<file path="config.mk">
export PLATFORM = ihp-sg13g2
export DESIGN_NAME = mem_resp_unit_flat
export DESIGN_NICKNAME = d
export VERILOG_FILES = /design/src/rtl/rv32_mem_pkg.sv /design/src/rtl/mem_resp_unit_if.sv /design/src/rtl/mem_lane_align.sv /design/src/rtl/mem_resp_unit.sv /design/src/flat_wrapper.sv
export SDC_FILE = /design/constraint.sdc
export NUM_CORES = 1
export LEC_CHECK = 0
export ABC_AREA = 1
export BUFFER_PORTS_ARGS = -buffer_cell sg13g2_buf_2
export CORE_MARGIN = 22
export CORE_UTILIZATION = 45
export CTS_CLUSTER_DIAMETER = 200
export CTS_CLUSTER_SIZE = 4
export DETAILED_ROUTE_END_ITERATION = 12
export PLACE_DENSITY = 0.71
export SLEW_MARGIN = 5
export SYNTH_ARGS = -nofsm -noshare
export SYNTH_HDL_FRONTEND = slang
export SYNTH_HIERARCHICAL = 1
export SYNTH_SLANG_ARGS = --single-unit
</file>
<file path="constraint.sdc">
create_clock -name clk_in -period 1.7 [get_ports clk_in]
set_clock_uncertainty 0.05 [all_clocks]
set_input_delay 0.085 -clock clk_in [delete_from_list [all_inputs] [get_ports clk_in]]
set_output_delay 0.085 -clock clk_in [all_outputs]
set_load 0.05 [all_outputs]
</file>
<file path="src/rtl/rv32_mem_pkg.sv">
// rv32_mem_pkg: load/store size codes, FSM states and the request
// legality rule shared by the memory response unit.
package rv32_mem_pkg;

  localparam logic [2:0] F3_B  = 3'b000;
  localparam logic [2:0] F3_H  = 3'b001;
  localparam logic [2:0] F3_W  = 3'b010;
  localparam logic [2:0] F3_BU = 3'b100;
  localparam logic [2:0] F3_HU = 3'b101;

  localparam logic [1:0] SZ_B = 2'b00;
  localparam logic [1:0] SZ_H = 2'b01;

  typedef enum logic [1:0] {
    IDLE,
    ACCESS,
    DONE
  } memState_t;

  function automatic logic reqLegal(
    input logic       rd,
    input logic       wr,
    input logic [2:0] f3,
    input logic [1:0] lo
  );
    logic sizeOk;
    logic alignOk;
    if (wr)
      sizeOk = f3 inside {F3_B, F3_H, F3_W};
    else
      sizeOk = f3 inside {F3_B, F3_H, F3_W, F3_BU, F3_HU};
    if (f3 == F3_W)
      alignOk = (lo == 2'b00);
    else if (f3 == F3_H || f3 == F3_HU)
      alignOk = ~lo[0];
    else
      alignOk = 1'b1;
    return (rd ^ wr) & sizeOk & alignOk;
  endfunction

endpackage

</file>
<file path="src/rtl/mem_resp_unit_if.sv">
// mem_resp_unit_if: SRAM-side bus of the memory response unit.
// master = the unit, slave = the SRAM.
interface mem_resp_unit_if #(
  parameter int ADDR_W = 12
) ();
  logic              sram_req_out;
  logic              sram_we_out;
  logic [ADDR_W-1:0] sram_addr_out;
  logic [3:0]        sram_be_out;
  logic [31:0]       sram_wdata_out;
  logic [31:0]       sram_rdata_in;
  logic              sram_ack_in;

  modport master (
    output sram_req_out,
    output sram_we_out,
    output sram_addr_out,
    output sram_be_out,
    output sram_wdata_out,
    input  sram_rdata_in,
    input  sram_ack_in
  );

  modport slave (
    input  sram_req_out,
    input  sram_we_out,
    input  sram_addr_out,
    input  sram_be_out,
    input  sram_wdata_out,
    output sram_rdata_in,
    output sram_ack_in
  );
endinterface

</file>
<file path="src/rtl/mem_lane_align.sv">
// mem_lane_align: byte enables and store replication for a new
// request, lane extraction and extension for the load in flight.
module mem_lane_align
  import rv32_mem_pkg::*;
(
  input  logic [1:0]  reqSize,
  input  logic [1:0]  reqAddrLo,
  input  logic [31:0] wData,
  output logic [3:0]  be,
  output logic [31:0] wDataRep,
  input  logic [2:0]  rspFunct3,
  input  logic [1:0]  rspAddrLo,
  input  logic [31:0] rData,
  output logic [31:0] rDataExt
);
  logic [7:0]  byteLane;
  logic [15:0] halfLane;
  logic        sgn;

  assign byteLane = rData[{rspAddrLo, 3'b000} +: 8];
  assign halfLane = rspAddrLo[1] ? rData[31:16] : rData[15:0];
  assign sgn      = ~rspFunct3[2];

  always_comb begin
    be       = 4'b1111;
    wDataRep = wData;
    unique case (1'b1)
      (reqSize == SZ_B): begin
        be       = 4'b0001 << reqAddrLo;
        wDataRep = {4{wData[7:0]}};
      end
      (reqSize == SZ_H): begin
        be       = reqAddrLo[1] ? 4'b1100 : 4'b0011;
        wDataRep = {2{wData[15:0]}};
      end
      default: ;
    endcase
  end

  always_comb begin
    rDataExt = rData;
    unique case (1'b1)
      (rspFunct3[1:0] == SZ_B):
        rDataExt = {{24{sgn & byteLane[7]}}, byteLane};
      (rspFunct3[1:0] == SZ_H):
        rDataExt = {{16{sgn & halfLane[15]}}, halfLane};
      default: ;
    endcase
  end

endmodule

</file>
<file path="src/rtl/mem_resp_unit.sv">
// mem_resp_unit: load/store sequencer between the pipeline and a
// single-port SRAM with variable ack latency and a timeout.
module mem_resp_unit
  import rv32_mem_pkg::*;
#(
  parameter int ADDR_W  = 12,
  parameter int TIMEOUT = 15
) (
  input  logic            clk_in,
  input  logic            rst_n_in,
  input  logic            MemRead_in,
  input  logic            MemWrite_in,
  input  logic [2:0]      Funct3_in,
  input  logic [31:0]     Addr_in,
  input  logic [31:0]     WData_in,
  output logic [31:0]     RData_out,
  output logic            Stall_out,
  output logic            Done_out,
  output logic            Err_out,
  mem_resp_unit_if.master sram
);
  localparam int CNT_W = $clog2(TIMEOUT + 1);

  memState_t        state;
  logic [CNT_W-1:0] tmoCnt;
  logic [2:0]       funct3Q;
  logic [1:0]       addrLoQ;
  logic             legal;
  logic             anyReq;
  logic [3:0]       beReq;
  logic [31:0]      wDataRep;
  logic [31:0]      rDataExt;
  logic             unusedAddr;

  assign legal = reqLegal(MemRead_in, MemWrite_in,
                          Funct3_in, Addr_in[1:0]);
  assign anyReq     = MemRead_in | MemWrite_in;
  assign unusedAddr = ^Addr_in[31:ADDR_W];

  // Gated by reset so a held request cannot stall during reset.
  assign Stall_out = rst_n_in &
                     (((state == IDLE) & legal) |
                      (state == ACCESS));

  mem_lane_align u_align (
    .reqSize   (Funct3_in[1:0]),
    .reqAddrLo (Addr_in[1:0]),
    .wData     (WData_in),
    .be        (beReq),
    .wDataRep  (wDataRep),
    .rspFunct3 (funct3Q),
    .rspAddrLo (addrLoQ),
    .rData     (sram.sram_rdata_in),
    .rDataExt  (rDataExt)
  );

  always_ff @(posedge clk_in or negedge rst_n_in) begin
    if (!rst_n_in) begin
      state               <= IDLE;
      tmoCnt              <= '0;
      funct3Q             <= '0;
      addrLoQ             <= '0;
      RData_out           <= '0;
      Done_out            <= 1'b0;
      Err_out             <= 1'b0;
      sram.sram_req_out   <= 1'b0;
      sram.sram_we_out    <= 1'b0;
      sram.sram_addr_out  <= '0;
      sram.sram_be_out    <= '0;
      sram.sram_wdata_out <= '0;
    end else begin
      Done_out <= 1'b0;
      Err_out  <= 1'b0;
      unique case (state)
        IDLE: begin
          if (legal) begin
            state               <= ACCESS;
            tmoCnt              <= '0;
            funct3Q             <= Funct3_in;
            addrLoQ             <= Addr_in[1:0];
            sram.sram_req_out   <= 1'b1;
            sram.sram_we_out    <= MemWrite_in;
            sram.sram_addr_out  <= {Addr_in[ADDR_W-1:2], 2'b00};
            sram.sram_be_out    <= beReq;
            sram.sram_wdata_out <= wDataRep;
          end else if (anyReq) begin
            Err_out <= 1'b1;
          end
        end
        ACCESS: begin
          // Ack is tested first so it wins over a same-cycle timeout.
          if (sram.sram_ack_in) begin
            if (!sram.sram_we_out)
              RData_out <= rDataExt;
            Done_out          <= 1'b1;
            sram.sram_req_out <= 1'b0;
            sram.sram_we_out  <= 1'b0;
            state             <= DONE;
          end else if (tmoCnt == CNT_W'(TIMEOUT - 1)) begin
            Err_out           <= 1'b1;
            sram.sram_req_out <= 1'b0;
            sram.sram_we_out  <= 1'b0;
            state             <= DONE;
          end else begin
            tmoCnt <= tmoCnt + CNT_W'(1);
          end
        end
        DONE:    state <= IDLE;
        default: state <= IDLE;
      endcase
    end
  end

endmodule

</file>
<file path="src/flat_wrapper.sv">
// flat-port wrapper written by rule: the top's interface ports become plain ports
module mem_resp_unit_flat import rv32_mem_pkg::*;
#(
  parameter int ADDR_W  = 12,
  parameter int TIMEOUT = 15
)
  (clk_in, rst_n_in, MemRead_in, MemWrite_in, Funct3_in, Addr_in, WData_in, RData_out, Stall_out, Done_out, Err_out, sram_sram_req_out, sram_sram_we_out, sram_sram_addr_out, sram_sram_be_out, sram_sram_wdata_out, sram_sram_rdata_in, sram_sram_ack_in);
  mem_resp_unit_if #(.ADDR_W(ADDR_W)) sram_i ();
  input  logic clk_in;
  input  logic rst_n_in;
  input  logic MemRead_in;
  input  logic MemWrite_in;
  input  logic [2:0] Funct3_in;
  input  logic [31:0] Addr_in;
  input  logic [31:0] WData_in;
  output logic [31:0] RData_out;
  output logic Stall_out;
  output logic Done_out;
  output logic Err_out;
  output wire logic [$bits(sram_i.sram_req_out)-1:0] sram_sram_req_out;
  output wire logic [$bits(sram_i.sram_we_out)-1:0] sram_sram_we_out;
  output wire logic [$bits(sram_i.sram_addr_out)-1:0] sram_sram_addr_out;
  output wire logic [$bits(sram_i.sram_be_out)-1:0] sram_sram_be_out;
  output wire logic [$bits(sram_i.sram_wdata_out)-1:0] sram_sram_wdata_out;
  input wire logic [$bits(sram_i.sram_rdata_in)-1:0] sram_sram_rdata_in;
  input wire logic [$bits(sram_i.sram_ack_in)-1:0] sram_sram_ack_in;
  assign sram_sram_req_out = sram_i.sram_req_out;
  assign sram_sram_we_out = sram_i.sram_we_out;
  assign sram_sram_addr_out = sram_i.sram_addr_out;
  assign sram_sram_be_out = sram_i.sram_be_out;
  assign sram_sram_wdata_out = sram_i.sram_wdata_out;
  assign sram_i.sram_rdata_in = sram_sram_rdata_in;
  assign sram_i.sram_ack_in = sram_sram_ack_in;
  mem_resp_unit #(.ADDR_W(ADDR_W), .TIMEOUT(TIMEOUT)) u_core (.clk_in(clk_in), .rst_n_in(rst_n_in), .MemRead_in(MemRead_in), .MemWrite_in(MemWrite_in), .Funct3_in(Funct3_in), .Addr_in(Addr_in), .WData_in(WData_in), .RData_out(RData_out), .Stall_out(Stall_out), .Done_out(Done_out), .Err_out(Err_out), .sram(sram_i));
endmodule
</file>
<file path="ihp-sg13g2_excerpts/config.mk">
# From ihp-sg13g2/config.mk (excerpt)
# The design's config.mk overrides what is set with ?=.
export DONT_USE_CELLS += \
sg13g2_lgcp_1 \
sg13g2_sighold \
sg13g2_slgcp_1 \
sg13g2_dfrbp_2
export IO_PLACER_V ?= Metal2
export IO_PLACER_H ?= Metal3
export MIN_ROUTING_LAYER    ?= Metal2
export MAX_ROUTING_LAYER    ?= Metal5
</file>
<file path="ihp-sg13g2_excerpts/tech.lef">
# From ihp-sg13g2/lef/sg13g2_tech.lef (excerpt)
LAYER Metal2
  TYPE ROUTING ;
  DIRECTION VERTICAL ;
  PITCH 0.48 ;
  WIDTH 0.20 ;
END Metal2
LAYER Metal3
  TYPE ROUTING ;
  DIRECTION HORIZONTAL ;
  PITCH 0.42 ;
  WIDTH 0.20 ;
END Metal3
LAYER Metal4
  TYPE ROUTING ;
  DIRECTION VERTICAL ;
  PITCH 0.48 ;
  WIDTH 0.20 ;
END Metal4
LAYER Metal5
  TYPE ROUTING ;
  DIRECTION HORIZONTAL ;
  PITCH 0.42 ;
  WIDTH 0.20 ;
END Metal5
# From ihp-sg13g2/lef/sg13g2_stdcell.lef (excerpt)
SITE CoreSite
  CLASS CORE ;
  SIZE 0.48 BY 3.78 ;
END CoreSite
</file>
<file path="ihp-sg13g2_excerpts/setRC.tcl">
# From ihp-sg13g2/setRC.tcl (excerpt)
# Resistance in kohm and capacitance in pF, per um of wire. Final timing uses extracted values instead.
set_layer_rc -layer Metal2 -resistance 2.53519E-03 -capacitance 1.69121E-04
set_layer_rc -layer Metal3 -resistance 1.54329E-03 -capacitance 1.82832E-04
set_layer_rc -layer Metal4 -resistance 6.31424E-04 -capacitance 1.66454E-04
set_layer_rc -layer Metal5 -resistance 6.84051E-04 -capacitance 8.57431E-05
set_wire_rc -signal -resistance 2.07259E-03 -capacitance 1.73072E-04
set_wire_rc -clock -resistance 2.48603E-03 -capacitance 1.44812E-04
</file>
<file path="ihp-sg13g2_excerpts/cells.lib">
/* Parts of the Liberty data used for synthesis and timing (excerpt, values as in the source).
   Cells: for some kinds of gate, the type with the most instances after synthesis. Some cells of
   the worst setup path after layout are included. Some of that path's arcs have their delay table,
   in full. The other tables are samples, cut to their first index points. Everything else is left
   out. */
/* ihp-sg13g2/lib/sg13g2_stdcell_typ_1p20V_25C.lib */
library (sg13g2_stdcell_typ_1p20V_25C) {
  delay_model : table_lookup;
  capacitive_load_unit (1,pf);
  leakage_power_unit : "1pW";
  time_unit : "1ns";
  voltage_unit : "1V";
  input_threshold_pct_fall : 50;
  input_threshold_pct_rise : 50;
  nom_temperature : 25;
  nom_voltage : 1.2;
  output_threshold_pct_fall : 50;
  output_threshold_pct_rise : 50;
  slew_lower_threshold_pct_fall : 20;
  slew_lower_threshold_pct_rise : 20;
  slew_upper_threshold_pct_fall : 80;
  slew_upper_threshold_pct_rise : 80;
  operating_conditions (sg13g2_stdcell_typ_1p20V_25C) {
    process : 1;
    temperature : 25;
    voltage : 1.2;
  }
  power_lut_template (POWER_7x7ds1) {
    variable_1 : input_transition_time;
    variable_2 : total_output_net_capacitance;
  }
  lu_table_template (TIMING_DELAY_7x7ds1) {
    variable_1 : input_net_transition;
    variable_2 : total_output_net_capacitance;
  }
  power_lut_template (passive_POWER_7x1ds1) {
    variable_1 : input_transition_time;
  }
  cell (sg13g2_buf_1) {
    area : 7.2576;
    pin (X) {
      direction : "output";
      function : "A";
      max_capacitance : 0.3;
      timing () {
        related_pin : "A";
        timing_sense : positive_unate;
        timing_type : combinational;
        cell_fall (TIMING_DELAY_7x7ds1) {
          index_1 ("0.0186, 0.0966, 0.174, 0.3294, 0.6408, 1.263, 2.5074");
          index_2 ("0.001, 0.0234, 0.039, 0.0648, 0.108, 0.18, 0.3");
          values ( \
            "0.0526983, 0.107891, 0.142774, 0.200168, 0.296146, 0.455843, 0.722237", \
            "0.0854813, 0.142136, 0.177085, 0.234525, 0.330515, 0.491617, 0.756459", \
            "0.105421, 0.163464, 0.198522, 0.256115, 0.352066, 0.511884, 0.778005", \
            "0.132725, 0.194589, 0.229552, 0.287209, 0.383192, 0.54323, 0.809102", \
            "0.16867, 0.237272, 0.27227, 0.32979, 0.425438, 0.585066, 0.851331", \
            "0.212305, 0.292907, 0.329177, 0.387075, 0.482603, 0.641712, 0.908017", \
            "0.262584, 0.362418, 0.402889, 0.463657, 0.559591, 0.719389, 0.985341" \
          );
        }
      }
    }
    pin (A) {
      direction : "input";
      capacitance : 0.00226339;
    }
  }
  cell (sg13g2_dfrbpq_1) {
    area : 48.9888;
    cell_leakage_power : 510.516;
    pin (Q) {
      direction : "output";
      function : "IQ";
      max_capacitance : 0.3;
    }
    pin (CLK) {
      direction : "input";
      capacitance : 0.00276968;
      internal_power () {
        rise_power (passive_POWER_7x1ds1) {
          index_1 ("0.0186, 0.0966");
          values ( \
            "0.0110468, 0.0106605" \
          );
        }
      }
    }
    pin (D) {
      direction : "input";
      capacitance : 0.00141962;
    }
    pin (RESET_B) {
      direction : "input";
      capacitance : 0.00508666;
    }
    ff (IQ,IQN) {
      clear : "RESET_B'";
      clocked_on : "CLK";
      next_state : "D";
    }
  }
  cell (sg13g2_inv_1) {
    area : 5.4432;
    cell_leakage_power : 63.0032;
    pin (Y) {
      direction : "output";
      function : "!(A)";
      max_capacitance : 0.3;
    }
    pin (A) {
      direction : "input";
      capacitance : 0.00286745;
    }
  }
  cell (sg13g2_mux2_1) {
    area : 18.144;
    cell_leakage_power : 246.339;
    pin (X) {
      direction : "output";
      function : "(!S*A0)+(S*A1)";
      max_capacitance : 0.3;
      internal_power () {
        related_pin : "S";
        rise_power (POWER_7x7ds1) {
          index_1 ("0.0186, 0.0966, 0.174");
          index_2 ("0.001, 0.0234");
          values ( \
            "0.00907677, 0.00945737", \
            "0.00898543, 0.00934673", \
            "0.00895423, 0.00924473" \
          );
        }
      }
    }
    pin (A0) {
      direction : "input";
      capacitance : 0.00278055;
    }
    pin (A1) {
      direction : "input";
      capacitance : 0.00288461;
    }
    pin (S) {
      direction : "input";
      capacitance : 0.00505031;
    }
  }
  cell (sg13g2_nand2_1) {
    area : 7.2576;
    cell_leakage_power : 81.2456;
    pin (Y) {
      direction : "output";
      function : "!(A*B)";
      max_capacitance : 0.3;
      timing () {
        related_pin : "A";
        timing_sense : negative_unate;
        timing_type : combinational;
        cell_fall (TIMING_DELAY_7x7ds1) {
          index_1 ("0.0186, 0.0966, 0.174, 0.3294, 0.6408, 1.263, 2.5074");
          index_2 ("0.001, 0.0234, 0.039, 0.0648, 0.108, 0.18, 0.3");
          values ( \
            "0.0301493, 0.124142, 0.187883, 0.29313, 0.469409, 0.762919, 1.25192", \
            "0.0529312, 0.165599, 0.230177, 0.335584, 0.511926, 0.805905, 1.2946", \
            "0.0657727, 0.201198, 0.27019, 0.377409, 0.55381, 0.84744, 1.33675", \
            "0.083334, 0.257155, 0.338092, 0.455491, 0.636576, 0.930417, 1.41947", \
            "0.108238, 0.339725, 0.442995, 0.58445, 0.789091, 1.09727, 1.58804", \
            "0.142924, 0.458353, 0.594399, 0.778627, 1.03151, 1.38982, 1.91688", \
            "0.191579, 0.617376, 0.80621, 1.05328, 1.38733, 1.84044, 2.47157" \
          );
        }
      }
    }
    pin (A) {
      direction : "input";
      capacitance : 0.00288593;
    }
    pin (B) {
      direction : "input";
      capacitance : 0.00297812;
    }
  }
  cell (sg13g2_o21ai_1) {
    area : 9.072;
    cell_leakage_power : 126.64;
    pin (Y) {
      direction : "output";
      function : "!((A1+A2)*B1)";
      max_capacitance : 0.3;
    }
    pin (A1) {
      direction : "input";
      capacitance : 0.00337155;
    }
    pin (A2) {
      direction : "input";
      capacitance : 0.0033406;
    }
    pin (B1) {
      direction : "input";
      capacitance : 0.00320963;
    }
  }
}
</file>
* The excerpt's cells in the synthesized netlist
** Cells by type
- nand2_1 :: number 94, area 682.2 sq um
- dfrbpq_1 :: number 93, area 4556.0 sq um
- mux2_1 :: number 93, area 1687.4 sq um
- inv_1 :: number 26, area 141.5 sq um
- o21ai_1 :: number 22, area 199.6 sq um
- buf_1 :: number 11, area 79.8 sq um
- other types (25) :: number 118, area 1375.2 sq um
- all cells :: number 457, area 8721.7 sq um

* Worst setup path after layout, arc by arc
Loads are pin plus wire capacitance. Wire resistance can move a delay away from a plain table lookup.
** Launch
- Kind :: input port to output port
- Input arrival :: 0.0850 ns
** Arc by arc
- dlygate4sd3_1 :: arc A->X, edges fall->fall, wire delay to the input 0.0000 ns, input slew 0.0001 ns, fanout 1, load 0.0050 pF, cell delay 0.3626 ns
- buf_2 :: arc A->X, edges fall->fall, wire delay to the input 0.0001 ns, input slew 0.0424 ns, fanout 7, load 0.0452 pF, cell delay 0.1311 ns
- nor2_1 :: arc A->Y, edges fall->rise, wire delay to the input 0.0012 ns, input slew 0.0820 ns, fanout 1, load 0.0038 pF, cell delay 0.0782 ns
- nand2_1 :: arc A->Y, edges rise->fall, wire delay to the input 0.0000 ns, input slew 0.0546 ns, fanout 1, load 0.0034 pF, cell delay 0.0514 ns
- nand2_1 :: arc A->Y, edges fall->rise, wire delay to the input 0.0000 ns, input slew 0.0373 ns, fanout 2, load 0.0076 pF, cell delay 0.0483 ns
- nand3_1 :: arc C->Y, edges rise->fall, wire delay to the input 0.0000 ns, input slew 0.0452 ns, fanout 2, load 0.0070 pF, cell delay 0.1026 ns
- buf_1 :: arc A->X, edges fall->fall, wire delay to the input 0.0001 ns, input slew 0.0899 ns, fanout 6, load 0.0297 pF, cell delay 0.1529 ns
- nand2_1 :: arc A->Y, edges fall->rise, wire delay to the input 0.0007 ns, input slew 0.0982 ns, fanout 2, load 0.0074 pF, cell delay 0.0685 ns
- and2_1 :: arc A->X, edges rise->rise, wire delay to the input 0.0001 ns, input slew 0.0530 ns, fanout 1, load 0.0043 pF, cell delay 0.0906 ns
- buf_2 :: arc A->X, edges rise->rise, wire delay to the input 0.0000 ns, input slew 0.0344 ns, fanout 1, load 0.0559 pF, cell delay 0.1461 ns
** At the end point
- Arrival :: 1.3208 ns
- Required time :: 1.5650 ns
- Slack :: 0.2442 ns

==> flow_summary.html <==
<table>
<tr><th>Metric</th><th>Value</th></tr>
<tr><th colspan="2">Logic synthesis</th></tr>
<tr><td>Sequential fraction of the synthesis area</td><td>0.522</td></tr>
<tr><td>Main flop type after synthesis</td><td>dfrbpq_1</td></tr>
<tr><td>Leading area contributor after synthesis</td><td>dfrbpq_1</td></tr>
<tr><td>Area of the mapped netlist</td><td>just under 9000 µm²</td></tr>
<tr><td>Number of synthesized register bits</td><td>just over 90</td></tr>
<tr><td>Gate Count Post-Synth</td><td>457</td></tr>
<tr><td>Synth warn</td><td>5</td></tr>
<tr><td>Post-Synthesis Mean Instance Area</td><td>19.1 µm²</td></tr>
<tr><td>Share of the synthesized area in the top cell type</td><td>0.522</td></tr>
<tr><td>Leading cell types by total area after synthesis</td><td>dfrbpq_1 52%, mux2_1 19%, nand2_1 7.8%</td></tr>
<tr><td>Unique cell type count in the Yosys netlist</td><td>31</td></tr>
<tr><th colspan="2">Die</th></tr>
<tr><td>Tap cell count</td><td>0</td></tr>
<tr><td>Die boundary height</td><td>roughly 180 µm</td></tr>
<tr><td>Die area</td><td>between 30000 and 40000 µm²</td></tr>
<tr><td>Initial Util</td><td>0.462</td></tr>
<tr><td>Die width</td><td>183 µm</td></tr>
<tr><td>Row count</td><td>36</td></tr>
<tr><td>Core Area</td><td>18900 µm²</td></tr>
<tr><td>I/O pin count</td><td>189</td></tr>
<tr><th colspan="2">Route</th></tr>
<tr><td>Detailed-route wire length per cell</td><td>a little under 30 µm</td></tr>
<tr><td>Number of vias after detailed routing</td><td>~3.8k</td></tr>
<tr><td>Post-route DRC violation count</td><td>0</td></tr>
<tr><td>Count of antenna-violating nets left after detailed routing</td><td>0</td></tr>
<tr><td>DR top layer</td><td>Metal4</td></tr>
<tr><td>Metal3 layer wire length in the routed design</td><td>9600 µm</td></tr>
<tr><td>Total routed wire length on the Metal2 layer</td><td>approximately 10000 µm</td></tr>
<tr><td>Via/cell ratio</td><td>between 5 and 6</td></tr>
<tr><td>Pre-Repair DR Iteration Count</td><td>5</td></tr>
<tr><td>Drt first-iter violations</td><td>around 170</td></tr>
<tr><td>Routed wire length</td><td>between 15000 and 20000 µm</td></tr>
<tr><td>Metal4 Routed Length</td><td>281 µm</td></tr>
<tr><th colspan="2">GRT</th></tr>
<tr><td>Congestion Overflow GR</td><td>0</td></tr>
<tr><td>GRT Overall Usage</td><td>0.0802</td></tr>
<tr><td>Wire length of the first global-routing pass</td><td>a little under 30000 µm</td></tr>
<tr><td>Initial antenna violation count</td><td>0</td></tr>
<tr><td>Maximum number of pins on one net before global-route repair</td><td>17</td></tr>
<tr><td>Via count of the first global-routing pass</td><td>about 4k</td></tr>
<tr><th colspan="2">Clock tree</th></tr>
<tr><td>Clock sinks</td><td>between 90 and 100</td></tr>
<tr><td>Number of buffers created by CTS</td><td>17</td></tr>
<tr><td>Number of setup buffers added after CTS</td><td>0</td></tr>
<tr><td>Buffer type at the clock tree root</td><td>buf_8</td></tr>
<tr><td>Clock transition at the register clock pins on the worst setup and hold paths after CTS</td><td>approximately 30 ps</td></tr>
<tr><td>Buffer levels on the longest clock path</td><td>2</td></tr>
<tr><td>CTS H-Tree Depth</td><td>4</td></tr>
<tr><td>Clock insertion delay at the later pin of the skew report</td><td>roughly 290 ps</td></tr>
<tr><td>Clock tree from TritonCTS</td><td>built</td></tr>
<tr><th colspan="2">Run</th></tr>
<tr><td>Number of violations of the max-capacitance limit</td><td>0</td></tr>
<tr><th colspan="2">Timing</th></tr>
<tr><td>Number of max-fanout violations in the final report</td><td>1</td></tr>
<tr><td>Highest attainable clock frequency</td><td>~690 MHz</td></tr>
<tr><td>Setup repair after global routing missed its margin</td><td>false</td></tr>
<tr><td>Crit share post-route</td><td>0.856</td></tr>
<tr><td>Clock period minus worst slack</td><td>about 1500 ps</td></tr>
<tr><td>Endpoints failing hold</td><td>0</td></tr>
<tr><td>Setup TNS</td><td>0 ps</td></tr>
<tr><td>Worst Tran Pin Value</td><td>400 ps</td></tr>
<tr><td>Final setup slack of the worst path</td><td>approximately 240 ps</td></tr>
<tr><td>Hold_ws</td><td>roughly 14 ps</td></tr>
<tr><td>Max-slew violations</td><td>0</td></tr>
<tr><td>Worst slew margin relative to its limit</td><td>0.841</td></tr>
<tr><td>Final count of negative-setup-slack endpoints</td><td>0</td></tr>
<tr><th colspan="2">Setup path</th></tr>
<tr><td>Start-to-end type of the worst setup path</td><td>in2out</td></tr>
<tr><td>CP max FO</td><td>7</td></tr>
<tr><td>Worst R2R Path Depth</td><td>6</td></tr>
<tr><td>Worst Setup End Kind</td><td>output port</td></tr>
<tr><td>Critical path required time</td><td>between 1500 and 2000 ps</td></tr>
<tr><td>Arrival time at the worst endpoint</td><td>~1300 ps</td></tr>
<tr><td>Launching element type of the critical path</td><td>input port</td></tr>
<tr><th colspan="2">Placed design</th></tr>
<tr><td>Placed instance count</td><td>between 600 and 700</td></tr>
<tr><td>Worst slack after detailed placement</td><td>roughly 340 ps</td></tr>
<tr><td>Gpl congestion</td><td>~0.60</td></tr>
<tr><td>Port Buffers</td><td>about 170</td></tr>
<tr><td>Detailed-placement wirelength estimate</td><td>16200 µm</td></tr>
<tr><td>Post-placement cell area</td><td>roughly 10000 µm²</td></tr>
<tr><th colspan="2">Pwr</th></tr>
<tr><td>Overall power of the completed layout</td><td>9.88 mW</td></tr>
<tr><td>Worst IR Drop VDD</td><td>16700 µV</td></tr>
<tr><td>Pleak</td><td>571 nW</td></tr>
<tr><td>PD cells</td><td>roughly 880 nW/µm²</td></tr>
<tr><th colspan="2">Cells and area</th></tr>
<tr><td>Diode count</td><td>0</td></tr>
<tr><td>Core occupancy in the finished layout</td><td>0.594</td></tr>
<tr><td>Fin cells</td><td>683</td></tr>
<tr><td>Post-route cell area</td><td>11200 µm²</td></tr>
<tr><td>Fin nets</td><td>around 800</td></tr>
<tr><td>Area added between synthesis and finish</td><td>28.5%</td></tr>
<tr><td>Share of post-route cells with drive strength above 1</td><td>0.290</td></tr>
<tr><th colspan="2">Run status</th></tr>
<tr><td>Result of the run</td><td>finished, violations left</td></tr>
<tr><td>Violated checks</td><td>max-fanout violations</td></tr>
<tr><th colspan="2">Worst hold path</th></tr>
<tr><td>Hold Path Class</td><td>in2reg</td></tr>
<tr><td>Cell depth of the worst hold path</td><td>3</td></tr>
</table>
final cells by class:
class / instances / area, µm²
Tie cell: 2 / 14.5
Fill cell: 972 / 7670
Clock buffer: 17 / 749
Inverter: 30 / 185
Sequential cell: 93 / 4560
Multi-Input combinational cell: 300 / 3420
Clock inverter: 3 / 16.3
Timing Repair Buffer: 238 / 2260
flip-flops by register name, summed over array words and instances (netlist names):
name / flops
u_core/funct3Q: 3
u_core/sram.sram_wdata_out: 32
u_core/sram.sram_req_out: 1
u_core/state: 2
u_core/Err_out: 1
u_core/Done_out: 1
u_core/tmoCnt: 4
u_core/addrLoQ: 2
u_core/sram.sram_be_out: 4
u_core/RData_out: 32
u_core/sram.sram_we_out: 1
u_core/sram.sram_addr_out: 10
cell usage after synthesis, types with 7 or more instances:
| master | count |
|---|---|
| buf_4 | 9 |
| inv_1 | 26 |
| o21ai_1 | 22 |
| nand2b_1 | 13 |
| nand2_1 | 94 |
| a21oi_1 | 8 |
| buf_1 | 11 |
| nand3_1 | 47 |
| dfrbpq_1 | 93 |
| mux2_1 | 93 |
| buf_8 | 7 |
power breakdown:
group          total [mW]  internal [mW]  switching, mW
clock network        2.06           1.41          0.650
registers            4.47           4.13          0.335
logic                3.35           1.17           2.17
worst max-delay path: stages:
cell	delay (ps)
dlygate4sd3_1	360
buf_2	130
nor2_1	80
nand2_1	50
nand2_1	50
nand3_1	100
buf_1	150
nand2_1	70
and2_1	90
buf_2	150
layout by cell type, fill, tap and decap left out, drive strengths merged, types with 3 or more instances in the layout:
| master | count |
|---|---|
| nand2b | 14 |
| a22oi | 3 |
| nand2 | 95 |
| nor2 | 10 |
| dlygate4sd3 | 25 |
| o21ai | 22 |
| nor2b | 3 |
| nand3 | 47 |
| a21oi | 9 |
| mux2 | 93 |
| inv | 33 |
| buf | 230 |
| dfrbpq | 93 |
worst paths after layout:
kind	start	endpoint	slack (ps)
max	Funct3_in[0]	Stall_out	240
min	Funct3_in[1]	u_core/funct3Q[1]$_DFFE_PN0P_	10
max reg2reg	u_core/addrLoQ[0]$_DFFE_PN0P_	u_core/RData_out[19]$_DFFE_PN0P_	300
min reg2reg	u_core/funct3Q[2]$_DFFE_PN0P_	u_core/funct3Q[2]$_DFFE_PN0P_	240
max in group asynchronous	rst_n_in	u_core/sram.sram_addr_out[9]$_DFFE_PN0P_	640
min in group asynchronous	rst_n_in	u_core/sram.sram_wdata_out[13]$_DFFE_PN0P_	360
metal layers:
layer   track usage  vias to the layer above
Metal1            -                     2045
Metal2        0.188                     1735
Metal3        0.138                       62
Metal4            0                        0
Metal5            0                        -
cells by family after synthesis:
group | Yosys count | synth area share
other | 1 | 0.000832
and+or+nand+nor | 172 | 0.161
buffers and inverters | 63 | 0.0843
AOI/OAI and AO/OA | 34 | 0.0366
muxes | 93 | 0.193
xor gates and xnor gates | 1 | 0.00166
DFF | 93 | 0.522
repair_timing:
action,CTS,global route
resized for setup,0,0
hold buffers,24,1
endpoints found under the hold margin,27,1
Note: power is estimated with default switching activity, not from simulation.
